==> src/rtl/dtrig_former.sv <==
// Trigger former: turns the coincidence discriminator level into fixed-width
// trigger pulses with programmable dead time and saturating trigger/loss counters.
module dtrig_former #(
  parameter int DBITS = 10,
  parameter int PBITS = 4,
  parameter int CBITS = 32
) (
  input  logic             ADCCLK,
  input  logic             reset,
  input  logic             ddiscr,
  input  logic             inhibit,
  input  logic [PBITS-1:0] plen,
  input  logic [DBITS-1:0] deadtime,
  input  logic             cnt_clr,
  output logic             trig,
  output logic             busy,
  output logic [CBITS-1:0] trig_cnt,
  output logic [CBITS-1:0] lost_cnt
);

  localparam logic [1:0] S_IDLE  = 2'd0;
  localparam logic [1:0] S_PULSE = 2'd1;
  localparam logic [1:0] S_DEAD  = 2'd2;

  logic [1:0]       state_q, state_d;
  logic             trig_q, trig_d;
  logic             busy_q, busy_d;
  logic             ddiscr_q;
  logic [PBITS-1:0] pcnt_q, pcnt_d;
  logic [DBITS-1:0] dcnt_q, dcnt_d;
  logic [CBITS-1:0] tcnt_q, tcnt_d;
  logic [CBITS-1:0] lcnt_q, lcnt_d;
  logic             rise, acc, lost;

  assign rise = ddiscr & ~ddiscr_q;

  always_comb begin
    state_d = state_q;
    trig_d  = trig_q;
    pcnt_d  = pcnt_q;
    dcnt_d  = dcnt_q;
    acc     = 1'b0;
    lost    = 1'b0;
    case (state_q)
      S_IDLE: begin
        if (rise) begin
          if (!inhibit) begin
            state_d = S_PULSE;
            trig_d  = 1'b1;
            // plen==0 behaves like plen==1
            pcnt_d  = (plen == '0) ? '0 : plen - PBITS'(1);
            acc     = 1'b1;
          end else begin
            lost = 1'b1;
          end
        end
      end
      S_PULSE: begin
        lost = rise;
        if (pcnt_q == '0) begin
          trig_d = 1'b0;
          if (deadtime == '0) begin
            state_d = S_IDLE;
          end else begin
            state_d = S_DEAD;
            dcnt_d  = deadtime - DBITS'(1);
          end
        end else begin
          pcnt_d = pcnt_q - PBITS'(1);
        end
      end
      S_DEAD: begin
        lost = rise;
        if (dcnt_q == '0) state_d = S_IDLE;
        else              dcnt_d  = dcnt_q - DBITS'(1);
      end
      default: begin
        state_d = S_IDLE;
        trig_d  = 1'b0;
      end
    endcase
  end

  assign busy_d = (state_d != S_IDLE);

  // Clear wins over a same-cycle increment; counters stick at all-ones.
  always_comb begin
    tcnt_d = tcnt_q;
    lcnt_d = lcnt_q;
    if (cnt_clr) begin
      tcnt_d = '0;
      lcnt_d = '0;
    end else begin
      if (acc  && (tcnt_q != '1)) tcnt_d = tcnt_q + CBITS'(1);
      if (lost && (lcnt_q != '1)) lcnt_d = lcnt_q + CBITS'(1);
    end
  end

  // ddiscr_q resets high so a level already present at release is not an edge.
  always_ff @(posedge ADCCLK or posedge reset) begin
    if (reset) begin
      state_q  <= S_IDLE;
      trig_q   <= 1'b0;
      busy_q   <= 1'b0;
      ddiscr_q <= 1'b1;
      pcnt_q   <= '0;
      dcnt_q   <= '0;
      tcnt_q   <= '0;
      lcnt_q   <= '0;
    end else begin
      state_q  <= state_d;
      trig_q   <= trig_d;
      busy_q   <= busy_d;
      ddiscr_q <= ddiscr;
      pcnt_q   <= pcnt_d;
      dcnt_q   <= dcnt_d;
      tcnt_q   <= tcnt_d;
      lcnt_q   <= lcnt_d;
    end
  end

  assign trig     = trig_q;
  assign busy     = busy_q;
  assign trig_cnt = tcnt_q;
  assign lost_cnt = lcnt_q;

endmodule

==> config.mk <==
export PLATFORM = ihp-sg13g2
export DESIGN_NAME = dtrig_former
export DESIGN_NICKNAME = d
export VERILOG_FILES = /design/src/rtl/dtrig_former.sv
export SDC_FILE = /design/constraint.sdc
export NUM_CORES = 1
export LEC_CHECK = 0
export ABC_AREA = 0
export BUFFER_PORTS_ARGS = -buffer_cell sg13g2_buf_2
export CAP_MARGIN = 0
export CORE_MARGIN = 25
export CORE_UTILIZATION = 57
export CTS_CLUSTER_SIZE = 4
export DETAILED_ROUTE_END_ITERATION = 8
export PLACE_DENSITY = 0.82
export SYNTH_ARGS = -nofsm -noshare
export SYNTH_HDL_FRONTEND = slang
export SYNTH_SLANG_ARGS = --single-unit
==> constraint.sdc <==
create_clock -name ADCCLK -period 2.5 [get_ports ADCCLK]
set_input_delay 0.625 -clock ADCCLK [delete_from_list [all_inputs] [get_ports ADCCLK]]
set_output_delay 0.625 -clock ADCCLK [all_outputs]
set_load 0.01 [all_outputs]
==> results.json <==
{
  "place_hpwl_um": 13470,
  "num-fill-cells": 757,
  "finClkSkew_ps": 4.396,
  "root_buffer": "buf_4",
  "rows": 32,
  "final_cells": 665,
  "worst_pin_slew_ps": 371.8,
  "syn_avg_cell_area_um2": 15.99,
  "synth_top_area_share_pct": 46.75,
  "ant_nets": 0,
  "comb_power_share_pct": 18.0,
  "fin_setup_tns_ps": 0,
  "cts.path.max_buffers": 2,
  "clkSinkCount": 83,
  "synth_cell_type_count": 30,
  "slew_violations": 0,
  "syn_inst": 544,
  "power_frac_clock_pct": 24.0,
  "relSlewSlack_pct": 85.17,
  "synth_fp_nets": 563,
  "r2r-end": "dcnt_q[5]",
  "period_share_pct": 73.64,
  "coreArea_um2": 14860,
  "hold_class": "flop to flop",
  "holdPathStages": 2,
  "drive_gt1_share_pct": 16.24,
  "critPathLaunch": "inhibit",
  "violations": "fanout limit",
  "grt_max_degree": 17,
  "place_inst": 635,
  "status": "complete, but fails checks",
  "setup_violations": 0,
  "crit_fanout": 8,
  "drv_fanout": 1,
  "antenna_found_initial": 0,
  "via_count": 4250,
  "fin_crit_ps": 1841,
  "chipHeight_um": 173.5,
  "seq_power_share_pct": 58.0,
  "max_freq_mhz": 543.2,
  "grt_pass1_vias": 4243,
  "cap_violations": 0,
  "cts_setup_buffers": 0,
  "cts_tree": "built",
  "place.gp.congestion": 0.5333,
  "yosys-top-cells-count": "nor2_1, dfrbpq_1, nand2_1",
  "fin_area_um2": 9945,
  "finalWirelength_um": 17180,
  "p_leak_nw": 351.9,
  "initial_utilization_pct": 58.52,
  "ir_drop_uv": 4445,
  "syn_area_um2": 8698,
  "cts_made_buffers": 17,
  "drc": 0,
  "path_class": "primary input to flop",
  "wl_per_cell_um": 25.83,
  "grt_overflow": 0,
  "fin_nets": 673,
  "rr_worst_depth": 8,
  "dieArea_um2": 30110,
  "rsz0062_at_grt": "no",
  "portBuffers": 84,
  "via_per_inst": 6.391,
  "crit_end": "trig_cnt[25]",
  "taps": 0,
  "power.internal_mw": 2.775,
  "crit_path_end_kind": "flop",
  "yosysWarnings": 1,
  "area_growth_pct": 14.33,
  "r2r-start": "state_q[1]",
  "clk_pin_slew_worst_paths_ps": 30,
  "grt_pass1_wl_um": 28050,
  "synth_most_common_cell": "nor2_1",
  "cp.required_ps": 2710,
  "detailedRoute.firstPassIterationCount": 4,
  "p_sw_share_pct": 22.30,
  "worstPathArrival_ps": 2050,
  "postCtsResizedCells": 0,
  "yosys-top-cells-area": "dfrbpq_1, nor2_1, mux2_1, xor2_1, xnor2_1",
  "clk_latency_ps": 330,
  "finalHoldViolCount": 0,
  "cts-hold-fix-buffers": 0,
  "power.density_nw_per_um2": 359.2,
  "grtUsageTotal_pct": 7.832,
  "n_antenna_cell": 0,
  "num_io_pins": 85,
  "yosysTopAreaCell": "dfrbpq_1",
  "die_w_um": 173.5,
  "synth_flop_cell": "dfrbpq_1",
  "rrSetupSlack_ps": 720,
  "cp-start-kind": "primary input",
  "seq_area_frac_synth_pct": 46.75,
  "first_iter_violations": 351,
  "p_switching_mw": 0.7965,
  "cts_htree_levels": 4,
  "synth.ff_latch_count": 83,
  "placed_cell_area_um2": 9482
}
layout make-up:
type,count,area (um2),area share [%]
clock buffer,17,391.9,3.941
clock inverter,13,70.76,0.7115
inverter,19,103.4,1.040
multi-input combinational,412,4280,43.04
sequential,83,4066,40.89
timing repair buffer,121,1032,10.38
power by group through the flow:
stage	sequential, mW	combinational, mW	clock (mW)
after floorplan	2.08	0.492	0
after global placement	2.09	0.600	0
after detailed placement	2.09	0.635	0
after CTS	2.07	0.637	0.874
after global routing	2.08	0.719	0.934
final	2.07	0.641	0.858
kinds of logic (layout without fill, tap and decap cells):
family                    after synthesis  after routing  share of synthesized area [%]
DFF                                    83             83                          46.75
and+or+nand+nor                       289            289                          30.41
AOI/OAI and AO/OA                      48             48                          5.276
xor gates and xnor gates               51             51                          8.511
buffers and inverters                  49            170                          4.047
muxes                                  24             24                          5.006
cells in the final DEF (no fill, tap or decap), drive strengths merged:
cell type / instances
buf: 138
nor2: 87
dfrbpq: 83
nand2: 36
inv: 32
nand3: 32
nand4: 29
xor2: 29
nor3: 29
mux2: 24
xnor2: 22
o21ai: 21
a21oi: 20
and2: 14
and4: 13
nor4: 13
nor2b: 12
and3: 7
nand2b: 6
or3: 4
or2: 4
a22oi: 3
a21o: 2
a221oi: 2
nand3b: 2
or4: 1
worst min path at each step:
stage | end | start
6_report | dcnt_q[1] | dcnt_q[1]
5_1_grt | trig | trig
4_1_cts | dcnt_q[1] | dcnt_q[1]
3_5_place_dp | dcnt_q[9] | dcnt_q[9]
3_3_place_gp | dcnt_q[1] | dcnt_q[1]
2_1_floorplan | dcnt_q[8] | dcnt_q[8]
worst max-delay path, cell delays in order:
cell and delay, ps:
buf_2 60, or3_1 180, nor3_2 260, nand3_1 310, buf_1 190, buf_1 120
nor3_1 120, xnor2_1 120, nor2_1 60
per-stage QoR:
stage | hold slack (ps) | worst slack [ps] | power, mW | util, %
after floorplan | 269.2 | 229.1 | 2.571 | -
after global placement | 284.3 | 450.2 | 2.690 | 63.79
after detailed placement | 293.5 | 369.2 | 2.729 | 63.79
after CTS | 304.7 | 721.6 | 3.585 | 66.91
after global routing | 325.4 | 566.8 | 3.738 | 66.91
final | 302.9 | 658.9 | 3.572 | 66.91
per-layer routing:
layer	track usage, %	vias up	routed length, um
Metal1	-	2184	-
Metal2	20.53	1956	9358
Metal3	11.73	110	7397
Metal4	0.04364	0	423
Metal5	0	-	0
sequential cells by signal, summed over array words and instances (netlist names):
| register | count |
|---|---|
| lost_cnt | 32 |
| trig_cnt | 32 |
| dcnt_q | 10 |
| pcnt_q | 4 |
| state_q | 2 |
| busy | 1 |
| ddiscr_q | 1 |
| trig | 1 |
No activity file was read; power rests on OpenSTA's default activity.
